## config.mk

```make
export PLATFORM = ihp-sg13g2
export DESIGN_NAME = spi_xfer_queue
export DESIGN_NICKNAME = d
export VERILOG_FILES = /design/src/rtl/spi_xfer_queue.sv
export SDC_FILE = /design/constraint.sdc
export NUM_CORES = 1
export LEC_CHECK = 0
export BUFFER_PORTS_ARGS = -buffer_cell sg13g2_buf_4
export CORE_MARGIN = 20
export CORE_UTILIZATION = 62
export CTS_CLUSTER_SIZE = 4
export DETAILED_ROUTE_END_ITERATION = 8
export PLACE_DENSITY = 0.87
export SLEW_MARGIN = 15
export SYNTH_ARGS = -nofsm -noshare
export SYNTH_HDL_FRONTEND = slang
export SYNTH_SLANG_ARGS = --single-unit
```

## constraint.sdc

```tcl
create_clock -name clk -period 1.65 [get_ports clk]
set_input_delay 0.0825 -clock clk [delete_from_list [all_inputs] [get_ports clk]]
set_output_delay 0.0825 -clock clk [all_outputs]
set_load 0.005 [all_outputs]
```

## src/rtl/spi_xfer_queue.sv

```systemverilog
// Command/data front end for spi_top: queues host transfer commands, issues them one at a
// time to the SPI master, and buffers bytes received on read transfers in an RX FIFO.
module spi_xfer_queue #(
    parameter int         DATA_W     = 8,
    parameter int         CMD_DEPTH  = 4,
    parameter int         RX_DEPTH   = 4,
    parameter int         GAP_CYCLES = 2,
    parameter logic [7:0] WAIT_DUR   = 8'd10
) (
    input  logic              clk,
    input  logic              rst,
    input  logic              s_valid,
    output logic              s_ready,
    input  logic [1:0]        s_req,
    input  logic [DATA_W-1:0] s_data,
    output logic [1:0]        req,
    output logic [DATA_W-1:0] din_master,
    output logic [7:0]        wait_duration,
    input  logic              done_tx,
    input  logic              done_rx,
    input  logic [DATA_W-1:0] dout_master,
    output logic              m_valid,
    input  logic              m_ready,
    output logic [DATA_W-1:0] m_data,
    output logic              busy,
    output logic              err_bad_cmd
);

    localparam int CAW = $clog2(CMD_DEPTH);
    localparam int RAW = $clog2(RX_DEPTH);
    localparam int CW  = DATA_W + 2;
    localparam int GW  = (GAP_CYCLES > 1) ? $clog2(GAP_CYCLES) : 1;
    localparam logic [CAW:0]  C_ONE    = 1;
    localparam logic [RAW:0]  R_ONE    = 1;
    localparam logic [GW-1:0] G_ONE    = 1;
    localparam logic [GW-1:0] GAP_LOAD = GW'(GAP_CYCLES - 1);

    typedef enum logic [1:0] {IDLE, XFER, GAP} state_t;

    // Valid/ready: a beat moves on a rising edge where valid and ready are both high;
    // ready depends only on registered FIFO state.

    // ---------------- command FIFO ----------------
    logic [CW-1:0]     cmd_mem [CMD_DEPTH];
    logic [CAW:0]      cmd_wr, cmd_rd;
    logic              cmd_empty, cmd_full, cmd_push, cmd_pop;
    logic [CW-1:0]     cmd_head;
    logic [1:0]        head_req;
    logic [DATA_W-1:0] head_data;

    assign cmd_empty = (cmd_wr == cmd_rd);
    assign cmd_full  = (cmd_wr[CAW] != cmd_rd[CAW]) && (cmd_wr[CAW-1:0] == cmd_rd[CAW-1:0]);
    assign cmd_push  = s_valid && s_ready;
    assign cmd_head  = cmd_mem[cmd_rd[CAW-1:0]];
    assign head_req  = cmd_head[DATA_W +: 2];
    assign head_data = cmd_head[DATA_W-1:0];

    always_ff @(posedge clk or negedge rst) begin
        if (!rst) begin
            cmd_wr <= '0;
            cmd_rd <= '0;
        end else begin
            if (cmd_push) cmd_wr <= cmd_wr + C_ONE;
            if (cmd_pop)  cmd_rd <= cmd_rd + C_ONE;
        end
    end

    always_ff @(posedge clk) begin
        if (cmd_push) cmd_mem[cmd_wr[CAW-1:0]] <= {s_req, s_data};
    end

    // ---------------- RX FIFO ----------------
    logic [DATA_W-1:0] rx_mem [RX_DEPTH];
    logic [RAW:0]      rx_wr, rx_rd;
    logic              rx_empty, rx_full, rx_push, rx_pop;

    assign rx_empty = (rx_wr == rx_rd);
    assign rx_full  = (rx_wr[RAW] != rx_rd[RAW]) && (rx_wr[RAW-1:0] == rx_rd[RAW-1:0]);
    assign rx_pop   = m_valid && m_ready;

    always_ff @(posedge clk or negedge rst) begin
        if (!rst) begin
            rx_wr <= '0;
            rx_rd <= '0;
        end else begin
            if (rx_push) rx_wr <= rx_wr + R_ONE;
            if (rx_pop)  rx_rd <= rx_rd + R_ONE;
        end
    end

    always_ff @(posedge clk) begin
        if (rx_push) rx_mem[rx_wr[RAW-1:0]] <= dout_master;
    end

    // ---------------- transfer FSM ----------------
    state_t            state, state_n;
    logic [1:0]        req_q, req_n;
    logic [DATA_W-1:0] din_q, din_n;
    logic              tx_seen, tx_seen_n, rx_seen, rx_seen_n;
    logic [GW-1:0]     gap_cnt, gap_n;
    logic              err_q, err_n;
    logic              xfer_done;

    always_ff @(posedge clk or negedge rst) begin
        if (!rst) begin
            state   <= IDLE;
            req_q   <= '0;
            din_q   <= '0;
            tx_seen <= 1'b0;
            rx_seen <= 1'b0;
            gap_cnt <= '0;
            err_q   <= 1'b0;
        end else begin
            state   <= state_n;
            req_q   <= req_n;
            din_q   <= din_n;
            tx_seen <= tx_seen_n;
            rx_seen <= rx_seen_n;
            gap_cnt <= gap_n;
            err_q   <= err_n;
        end
    end

    always_comb begin
        state_n   = state;
        req_n     = req_q;
        din_n     = din_q;
        tx_seen_n = tx_seen;
        rx_seen_n = rx_seen;
        gap_n     = gap_cnt;
        err_n     = err_q;
        cmd_pop   = 1'b0;
        rx_push   = 1'b0;
        xfer_done = 1'b0;
        case (state)
            IDLE: begin
                if (!cmd_empty) begin
                    if (head_req == 2'd0) begin
                        cmd_pop = 1'b1;
                        err_n   = 1'b1;
                    end else if (!rx_full) begin
                        // Issuing only with an RX slot free keeps the single outstanding read safe.
                        cmd_pop   = 1'b1;
                        req_n     = head_req;
                        din_n     = head_data;
                        tx_seen_n = 1'b0;
                        rx_seen_n = 1'b0;
                        state_n   = XFER;
                    end
                end
            end
            XFER: begin
                tx_seen_n = tx_seen | done_tx;
                rx_seen_n = rx_seen | done_rx;
                rx_push   = done_rx && req_q[1] && !rx_seen;
                case (req_q)
                    2'd1:    xfer_done = tx_seen_n;
                    2'd2:    xfer_done = rx_seen_n;
                    2'd3:    xfer_done = tx_seen_n && rx_seen_n;
                    default: xfer_done = 1'b1;
                endcase
                if (xfer_done) begin
                    state_n = GAP;
                    req_n   = 2'd0;
                    gap_n   = GAP_LOAD;
                end
            end
            GAP: begin
                // Lingering done pulses from the master must clear before the next issue.
                if (gap_cnt != '0) gap_n = gap_cnt - G_ONE;
                else if (!done_tx && !done_rx) state_n = IDLE;
            end
            default: state_n = IDLE;
        endcase
    end

    assign s_ready       = !cmd_full;
    assign m_valid       = !rx_empty;
    assign m_data        = rx_mem[rx_rd[RAW-1:0]];
    assign req           = req_q;
    assign din_master    = din_q;
    assign wait_duration = WAIT_DUR;
    assign busy          = (state != IDLE) || !cmd_empty;
    assign err_bad_cmd   = err_q;

endmodule

```

==> Yosys cells after proc, flatten, opt, wreduce, memory -nomap -nowiden <==
Memory sizes are Yosys's and may differ from the RTL's.
Cells that the tools add are included.
{ "totals": {"ff_bits": 28, "mem_bits_rw": 72, "out_inout_bits": 30, "latch_bits": 0, "n_memories": 2, "mem_bits_ro": 0, "inputBits": 24} }
{ "op_classes": {"n_bitwise": 5, "add_sub_neg": 5, "n_eq_ne": 17, "n_shift": 0, "n_div": 0, "mux": 31, "mul": 0, "n_lt_le_gt_ge": 0, "reduce_logical": 26} }
{ "mem_list": {"columns": ["name", "depth", "word_bits", "rd", "rd_ports_with_merged_regs", "wr", "line_no", "text"], "rows": [
  ["cmd_mem", 4, 10, 1, 0, 1, "44", "logic [CW-1:0] cmd_mem [CMD_DEPTH];"],
  ["rx_mem", 4, 8, 1, 0, 1, "73", "logic [DATA_W-1:0] rx_mem [RX_DEPTH];"]
]} }
{ "ops": {"columns": ["op", "n"], "rows": [
  ["2-bit two-way mux", 10],
  ["1-bit two-way mux", 15],
  ["3-bit by 1-bit adder with 3-bit output (second input constant)", 4],
  ["2-bit != test (second input constant)", 6],
  ["1-bit logical AND", 8],
  ["4-bit AND reduction", 2],
  ["2-bit equality test (second input constant)", 3],
  ["3-bit equality test", 2],
  ["1-bit logical NOT", 6],
  ["1-bit one-hot mux with 2 select lines", 3],
  ["2-bit one-hot mux with 3 select lines", 1],
  ["6-bit AND reduction", 1],
  ["2-bit nonzero test", 3],
  ["5-bit AND reduction", 1],
  ["2-bit by 1-bit equality test with 1-bit output (second input constant)", 2],
  ["2-bit equality test", 2],
  ["2-bit logical NOT", 2],
  ["2-bit one-hot mux with 2 select lines", 1],
  ["1-bit inverter", 3],
  ["1-bit one-hot mux with 3 select lines", 1],
  ["3-bit AND reduction", 1],
  ["1-bit != test", 2],
  ["1-bit OR", 2],
  ["2-bit AND reduction", 1],
  ["2 further kinds", 2]
]} }

==> Depth between registers and ports, before layout <==
Gate-level depths: netlist (run 1).
{ "logic_depth": {"ltp_word": 6, "ltp_mapped": 8, "ltp_nobuf": 5} }

==> Worst setup path after synthesis (run 1) <==
No wires, ideal clock.
{ "synth_path": {"kind": "reg2reg", "from": "register cmd_rd[0]", "to": "memory cmd_mem[0][0] (netlist bit)", "t_arrival_ns": 1.012, "n_path_buf": 3, "period_less_slack_ns": 1.133, "setup_time_ns": 0.122, "setup_slack_ns": 0.517, "path_stages_with_launch": 9, "cell_sequence": "dfrbpq_1 buf_8 xor2_1 or3_1 buf_2 nand2_1 nor3_1 buf_4 mux2_1"} }
{ "synth_via": {"elab_chain_cells": 6} }
{ "synth_lines": {"columns": ["item", "line_no", "text"], "rows": [
  ["start: declaration", "45", "logic [CAW:0] cmd_wr, cmd_rd;"],
  ["start signal: assignment", "64", "if (cmd_pop) cmd_rd <= cmd_rd + C_ONE;"],
  ["2-bit equality test", "52", "assign cmd_full = (cmd_wr[CAW] != cmd_rd[CAW]) && (cmd_wr[CAW-1:0] == cmd_rd[CAW-1:0]);"],
  ["1-bit logical AND", "52", null],
  ["1-bit logical NOT", "177", "assign s_ready = !cmd_full;"],
  ["via s_ready", "13", "output logic s_ready,"],
  ["1-bit logical AND", "53", "assign cmd_push = s_valid && s_ready;"],
  ["1-bit two-way mux", "69", "if (cmd_push) cmd_mem[cmd_wr[CAW-1:0]] <= {s_req, s_data};"],
  ["1-bit two-way mux (implied by the code)", "69", null],
  ["end: declaration", "44", null]
]} }
The timed path passes the listed nets, and every way through them passes these cells.

==> Worst setup path after layout (run 1) <==
{ "layout_path": {"from": "register cmd_rd[0]", "to": "memory cmd_mem[0][5] (netlist bit)"} }
{ "layout_via": {"elab_chain_cells": 6} }
{ "layout_lines": {"columns": ["item", "line_no"], "rows": [
  ["2-bit equality test", "52"],
  ["1-bit logical AND", "52"],
  ["1-bit logical NOT", "177"],
  ["1-bit logical AND", "53"],
  ["1-bit two-way mux", "69"],
  ["1-bit two-way mux (implied by the code)", "69"]
]} }
No other way between the ends.

==> metrics.txt, run 1 <==
status finished, violations left; critical path type flop to flop; first-pass GRT wire length roughly 20000 um; clock transition at the registers of the reported paths 0.04 ns; Pins Over Slew Limit 0; Die W 154.7 um; failing checks fanout limit; Req. time, crit path between 1.5 and 2 ns; Worst Hold Slack about 0.024 ns; DIE HEIGHT roughly 150 um; FILL cells ~430; P_leak approximately 240 nW; Die Footprint 23940 um^2; critical path capture point type flop; R2R Path Start cmd_rd[0]; pwr dens a little over 900 nW/um^2; relative slew slack 0.8287; flop-to-flop setup slack about 0.18 ns; Mean Syn Cell Area between 20 and 30 um^2; Routed WL per cell 25.68 um; Tapcell Cnt 0; Non-Filler Instances 476; Netlist cell types 29; drt first pass iters 4; number of synthesized register bits 100; pre-CTS setup slack ~0.20 ns; pins over their fanout limit 1; CTS tree done; layout cell share with drive strength beyond 1 0.1366; synth warn 1; sequential area share after synthesis 0.6004; VDD IR max 18090 uV; setup total negative slack 0 ns; FF-to-FF path depth 6; Starting DRT DRC Count 86; Final Total Pwr 9.371 mW; Critical Path AT roughly 1.7 ns; Hold WC Path Type input pin to flop; MaxCap Viol Count 0; final hold vios 0; Core Area between 10000 and 15000 um^2; hold path cells 4; routed vias/inst 5.576; Setup Viol. Count Final 0; Area after DPL just over 9000 um^2; starting density of the core 0.6516; All-Layer GR Usage 0.07382; clk root buf buf_4; Antenna diodes 0; antenna violations before repair 0; design area 10090 um^2; clock latency on the worst-skew pair 0.34 ns; final worst slack 0.1767 ns; Setup crit start kind flop; HP Start done_tx; DRC 0; Sink Count 100; DP HPWL 9344 um; FF-to-FF End cmd_mem[0][5]; clk buf depth 2; Clock Skew 0.005882 ns; synthesized area 8159 um^2; CTS buffer count 17; Placed Cells 425; Final Util 0.8060; routed wire length 12220 um; unrepaired setup endpoints after global routing false; maximum fanout along the worst path 7; Synth Instances approximately 310; grt total ovfl 0; Net count, final 490; GP Congestion 0.4957; port bufs between 40 and 50; actual slew at the worst max-slew pin between 0.4 and 0.5 ns; row cnt 29; largest net degree at the start of global routing 17; DR vias roughly 2700; # IOs 54; Min-Delay Endpoint tx_seen; fin crit period ~1.5 ns; post-CTS sizing 0; Fmax between 600 and 700 MHz; number of routed nets with antenna violations 0; number of global-route vias before repair about 3000; period utilization 0.8929; H-tree depth 4; P&R area growth vs syn 23.70%
## worst max-delay path, stage by stage, from the launching register on
cell and delay [ns]:
dfrbpq_1 0.32, xor2_1 0.18, or3_1 0.17, nand2_1 0.11, nor3_1 0.13, buf_1 0.23
mux2_1 0.21
## state kept, by name, indices dropped and copies added, names as in the netlist
| register | flops |
|---|---|
| cmd_mem | 40 |
| rx_mem | 32 |
| state | 2 |
| err_bad_cmd | 1 |
| rx_seen | 1 |
| rx_wr | 3 |
| gap_cnt | 1 |
| tx_seen | 1 |
| cmd_wr | 3 |
| din_master | 8 |
| cmd_rd | 3 |
| req | 2 |
| rx_rd | 3 |
## worst max-delay path by stage
stage               endpoint  cells past startpoint  slack, ns      start
2_1_floorplan  cmd_mem[0][0]                      8       0.52  cmd_rd[0]
3_3_place_gp   cmd_mem[0][6]                      6       0.29  cmd_rd[0]
3_5_place_dp   cmd_mem[0][5]                      6       0.20  cmd_rd[0]
4_1_cts            m_data[7]                      3       0.14   rx_rd[0]
5_1_grt            m_data[7]                      3       0.09   rx_rd[0]
6_report       cmd_mem[0][5]                      6       0.18  cmd_rd[0]
## cell usage after synthesis
master	number	area, um^2
mux2_1	80	1452
nand4_1	3	32.66
or3_1	1	12.70
buf_4	2	29.03
nand2b_1	3	27.22
or4_1	1	14.52
dfrbpq_1	100	4899
inv_1	3	16.33
nor2_1	5	36.29
mux4_1	18	685.8
o21ai_1	1	9.072
buf_2	6	54.43
nor2b_1	8	72.58
and2_1	5	45.36
and3_1	1	12.70
xor2_1	8	116.1
tiehi	1	7.258
nand3b_1	4	50.80
nor3_1	5	45.36
a21oi_1	3	27.22
nand2_1	9	65.32
or2_1	2	18.14
tielo	1	7.258
xnor2_1	11	159.7
buf_1	13	94.35
buf_8	4	94.35
a21o_1	2	25.40
a22oi_1	2	21.70
nand3_1	3	27.22
## repair_timing
action | 4_1_cts | 5_1_grt
setup buffers | 0 | 0
endpoints found under the setup margin | 0 | 0
hold buffers | 22 | 0
hold endpoints to repair | 82 | 0
## layout make-up
class / count / area, um^2 / area share
clock buffers: 17 / 391.9 / 0.03883
clock inverters: 12 / 65.32 / 0.006471
inverters: 3 / 16.33 / 0.001618
multi-input cells: 175 / 2957 / 0.2930
flip-flops and latches: 100 / 4899 / 0.4853
tie cells: 80 / 580.6 / 0.05752
repair buffers: 89 / 1183 / 0.1172
## layer usage
metal / track usage / vias up / routed length, um
Metal5: 0 / - / 0
Metal4: 0 / 0 / 147
Metal3: 0.1129 / 28 / 5275
Metal2: 0.1919 / 1194 / 6801
Metal1: - / 1432 / -
## logic make-up (layout without fill, tap and decap cells)
family	after synthesis	in the layout	synth area share
xor gates and xnor gates	19	19	0.03380
buffers and inverters	28	121	0.03536
muxes	98	98	0.2620
AOI/OAI and AO/OA	8	8	0.01022
and+or+nand+nor	50	50	0.05648
DFF	100	100	0.6004
other	2	80	0.001779
## report_power, final
group	total [mW]	internal [mW]	switching (mW)
clock network	1.33	0.753	0.581
registers	5.28	4.80	0.477
logic	2.76	1.82	0.942
## layout by cell type, fill, tap and decap left out, types with 11 or more instances in the layout
cell / instances
buf_1: 19
buf_4: 47
buf_8: 16
dfrbpq_1: 100
dlygate4sd3_1: 22
inv_1: 15
mux2_1: 80
mux4_1: 18
tiehi: 74
xnor2_1: 11
No activity file was read; power rests on OpenSTA's default activity.
==> inputs of run 2 (changes only) <==
--- a/config.mk
+++ b/config.mk
@@ -7,10 +7,10 @@
 export LEC_CHECK = 0
 export BUFFER_PORTS_ARGS = -buffer_cell sg13g2_buf_4
 export CORE_MARGIN = 20
-export CORE_UTILIZATION = 62
+export CORE_UTILIZATION = 55
 export CTS_CLUSTER_SIZE = 4
 export DETAILED_ROUTE_END_ITERATION = 8
-export PLACE_DENSITY = 0.87
+export PLACE_DENSITY = 0.78
 export SLEW_MARGIN = 15
 export SYNTH_ARGS = -nofsm -noshare
 export SYNTH_HDL_FRONTEND = slang
==> metrics.txt, run 2 (synthesis gave the netlist of run 1 again) <==
setup total negative slack 0 ns; Fmax about 680 MHz; sw power approximately 2.0 mW; clock share of power 0.143; Setup Buffers After CTS 0; MaxCap Viol Count 0; Net count, final a little under 500; Buf+Inv Stages, Crit Path 2; starting density of the core 0.5734; FILL cells 570; critical path type flop to output pin; actual slew at the worst max-slew pin between 0.4 and 0.5 ns; drt first pass iters 4; Req. time, crit path 1.57 ns; Area after DPL slightly above 9000 um^2; Critical Path AT roughly 1.4 ns; routed vias/inst approximately 5.5; GP Congestion between 0.4 and 0.5; CTS buffer count 17; Hold WC Path Type input pin to flop; post-CTS sizing 0; most frequent cells in the layout dfrbpq_1, mux2_1, tiehi; layout cell share with drive strength beyond 1 0.1408; R2R Path Start req[1]; fin crit period 1.463 ns; pwr dens between 900 and 1000 nW/um^2; Sink Count 100; CP top delay family buffers and inverters; # IOs 54; Min-Delay Endpoint tx_seen; Die Footprint roughly 26000 um^2; Starting DRT DRC Count 100; commonest non-fill, non-tap cell in the layout dfrbpq_1; first-pass GRT wire length ~19000 um; max reg flops 40; Antenna diodes 0; Clock Skew ~0.0035 ns; combinational cell fraction of total power 0.294; maximum fanout along the worst path 8; Core Area roughly 14000 um^2; design area slightly above 10000 um^2; Die W about 160 um; relative slew slack 0.8315; unrepaired setup endpoints after global routing false; antenna violations before repair 0; P_leak between 300 and 400 nW; DP HPWL between 9000 and 10000 um; pins over their fanout limit 1; clk buf depth 2; DRC 0; H-tree depth 4; P&R area growth vs syn 23.75%; grt total ovfl 0; crit-path cells buf_1 > mux4_1 > buf_4; status finished, violations left; HP Start done_tx; Tapcell Cnt 0; clk root buf buf_4; FF-to-FF path depth 6; Worst Hold Slack around 0.019 ns; failing checks fanout limit; port bufs 45; Routed WL per cell 25.38 um; final hold vios 0; Pins Over Slew Limit 0; routed wire length 12080 um; number of routed nets with antenna violations 0; row cnt 31; clock latency on the worst-skew pair 0.34 ns; DR vias approximately 2600; Sw Ratio 0.2128; period utilization 0.8866; Setup Viol. Count Final 0; Pint approximately 7.4 mW; Seq pwr share 0.563; clock transition at the registers of the reported paths approximately 0.04 ns; CTS tree done; number of global-route vias before repair 2972; FF-to-FF End rx_mem[3][0]; VDD IR max between 15000 and 20000 uV; All-Layer GR Usage 0.06604; Setup crit start kind flop; CP max-delay cell buf_1; max incr delay on CP 0.38 ns; flop-to-flop setup slack between 0.2 and 0.25 ns; largest net degree at the start of global routing 17; critical path capture point type output pin; DIE HEIGHT 161.8 um; hold path cells 4
run 2: changes by cell type in the layout (fill, tap and decap cells not counted):
cell	previous run	this run
buf_1	19	17
buf_2	2	4
run 2: area by class of cell:
| type | count | area, um^2 | area share |
|---|---|---|---|
| clock buffers | 17 | 391.9 | 0.03881 |
| clock inverters | 12 | 65.32 | 0.006469 |
| inverters | 3 | 16.33 | 0.001617 |
| multi-input cells | 175 | 2957 | 0.2929 |
| flip-flops and latches | 100 | 4899 | 0.4852 |
| tie cells | 80 | 580.6 | 0.05750 |
| repair buffers | 89 | 1187 | 0.1175 |
run 2: per-stage QoR:
step / cells / power, mW / worst slack [ns] / utilization
global placement: 425 / 7.977 / 0.2877 / 0.6522
detailed placement: 425 / 8.068 / 0.2310 / 0.6522
CTS: 476 / 9.449 / 0.1591 / 0.7096
floorplan: 383 / 7.303 / 0.5166 / -
finish: 476 / 9.368 / 0.1871 / 0.7096
global route: 476 / 9.791 / 0.09528 / 0.7096
run 2: repair_timing:
item                       CTS  global route
hold endpoints to repair    82             0
hold buffers                22             0
setup endpoints to repair    0             0
run 2: worst max path at each step:
stage               startpoint            end  slack, ns  depth (start not counted)
floorplan            cmd_rd[0]  cmd_mem[0][0]       0.52                          8
global placement        req[1]   rx_mem[3][4]       0.29                          6
detailed placement      req[1]   rx_mem[3][0]       0.23                          6
CTS                   rx_rd[0]      m_data[1]       0.16                          3
global route          rx_rd[0]      m_data[1]        0.1                          3
finish                rx_rd[0]      m_data[1]       0.19                          3
run 2: tightest hold or removal path: cells and delay by family:
kind	cells	cell delay, ns
AND/OR/NAND/NOR	2	0.10
buffers and inverters	1	0.06
AO/OA/AOI/OAI	1	0.08
run 2: power groups by stage:
| stage | Sequential (mW) | Clock, mW | Combinational (mW) |
|---|---|---|---|
| finish | 5.27 | 1.34 | 2.76 |
| global route | 5.36 | 1.46 | 2.97 |
| CTS | 5.28 | 1.38 | 2.79 |
| detailed placement | 5.31 | 0 | 2.75 |
| global placement | 5.29 | 0 | 2.69 |
| floorplan | 5.12 | 0 | 2.19 |
run 2: per-layer routing:
layer,up-vias,global-route usage,wire length [um]
Metal4,0,0,63
Metal2,1159,0.1705,6800
Metal5,-,0,0
Metal3,15,0.1019,5219
Metal1,1433,-,-
==> inputs of run 3 (changes only) <==
--- a/config.mk
+++ b/config.mk
@@ -10,7 +10,7 @@
 export CORE_UTILIZATION = 55
 export CTS_CLUSTER_SIZE = 4
 export DETAILED_ROUTE_END_ITERATION = 8
-export PLACE_DENSITY = 0.78
+export PLACE_DENSITY = 0.81
 export SLEW_MARGIN = 15
 export SYNTH_ARGS = -nofsm -noshare
 export SYNTH_HDL_FRONTEND = slang
==> metrics.txt, run 3 (synthesis gave the netlist of run 1 again) <==
FF-to-FF End cmd_mem[0][2]; Routed WL per cell between 20 and 30 um; most frequent cells in the layout dfrbpq_1, mux2_1, tiehi; Pins Over Slew Limit 0; number of routed nets with antenna violations 0; post-CTS sizing 0; Fmax between 600 and 700 MHz; DR vias 2615; Non-Filler Instances about 480; relative slew slack 0.8283; port bufs 45; Starting DRT DRC Count approximately 120; commonest non-fill, non-tap cell in the layout dfrbpq_1; largest net degree at the start of global routing 17; # IOs 54; Net count, final 490; Setup Viol. Count Final 0; actual slew at the worst max-slew pin between 0.4 and 0.5 ns; Tapcell Cnt 0; critical path capture point type output pin; GP Congestion a little under 0.5; Critical Path AT 1.38 ns; layout cell share with drive strength beyond 1 0.1366; first-pass GRT wire length just under 20000 um; final hold vios 0; Multi-input gate area 2957 um^2; H-tree depth 4; P_leak between 300 and 400 nW; status finished, violations left; maximum fanout along the worst path 8; Hold WC Path Type input pin to flop; FF-to-FF path depth 6; P&R area growth vs syn 23.70%; DP HPWL approximately 9300 um; Placed Cells between 400 and 500; DIE HEIGHT ~160 um; fin crit period ~1.5 ns; row cnt 31; Min-Delay Endpoint tx_seen; failing checks fanout limit; pwr dens a little over 900 nW/um^2; R2R Path Start cmd_rd[0]; Core Area 14230 um^2; drt first pass iters 5; setup total negative slack 0 ns; Clock Skew 0.005778 ns; Worst Hold Slack around 0.022 ns; Area after DPL 9277 um^2; Sink Count 100; Setup Buffers After CTS 0; flop-to-flop setup slack ~0.22 ns; max reg flops 40; register area slightly below 5000 um^2; routed vias/inst between 5 and 6; Global Route Metal4 Usage 0; busiest grt layer Metal2; CTS tree done; Metal3 Use GR 0.1018; pins over their fanout limit 1; HP Start done_tx; clock latency on the worst-skew pair 0.34 ns; GRT Metal2 Usage 0.1769; clock transition at the registers of the reported paths 0.04 ns; FILL cells a little under 600; Die Footprint between 20000 and 30000 um^2; grt total ovfl 0; DRC 0; VDD IR max around 12000 uV; CTS buffer count 17; routed wire length 12410 um; number of global-route vias before repair a little under 3000; clk root buf buf_4; pre-CTS setup slack between 0.2 and 0.25 ns; design area just over 10000 um^2; starting density of the core 0.5734; final worst slack ~0.19 ns; period utilization 0.8835; Req. time, crit path 1.57 ns; Setup crit start kind flop; clk buf depth 2; antenna violations before repair 0; unrepaired setup endpoints after global routing false; MaxCap Viol Count 0; Antenna diodes 0; critical path type flop to output pin; hold path cells 4; Die W around 160 um; All-Layer GR Usage 0.06740
-- run 3: area by class of cell --
type / count / area share
clock buffer: 17 / 0.03883
clock inverter: 12 / 0.006471
inverter: 3 / 0.001618
multi-input combinational: 175 / 0.2930
sequential: 100 / 0.4853
tie: 80 / 0.05752
timing repair buffer: 89 / 0.1172
-- run 3: stage by stage --
step	total power [mW]	util
5_1_grt	9.808	0.7093
4_1_cts	9.462	0.7093
6_report	9.378	0.7093
3_3_place_gp	7.962	0.6519
2_1_floorplan	7.303	-
3_5_place_dp	8.074	0.6519
-- run 3: report_power, final --
part           internal [mW]  switching (mW)  total [mW]
Clock                  0.754           0.588        1.34
Combinational           1.82           0.945        2.76
Sequential              4.80           0.473        5.27
Total                   7.37            2.01        9.38
-- run 3: how the worst max path moves through the flow --
stage,startpoint,to,slack [ns],cells after the start
detailed placement,cmd_rd[0],cmd_mem[0][2],0.23,6
global placement,req[1],rx_mem[3][5],0.28,6
floorplan,cmd_rd[0],cmd_mem[0][0],0.52,8
CTS,rx_rd[0],m_data[0],0.16,3
global route,rx_rd[0],m_data[0],0.10,3
finish,rx_rd[0],m_data[0],0.19,3
-- run 3: timing repair --
item,4_1_cts,5_1_grt
hold endpoints to repair,81,0
hold buffers,22,0
endpoints found under the setup margin,0,0
-- run 3: worst max-delay path, cell delays in order (launching register included) --
cell and delay, ns:
dfrbpq_1 0.23, buf_1 0.38, mux4_1 0.34, buf_4 0.09
-- run 3: per-layer routing --
layer,up-vias,routed length [um]
Metal1,1435,-
Metal2,1140,6961
Metal3,40,5160
Metal4,0,288
Metal5,-,0
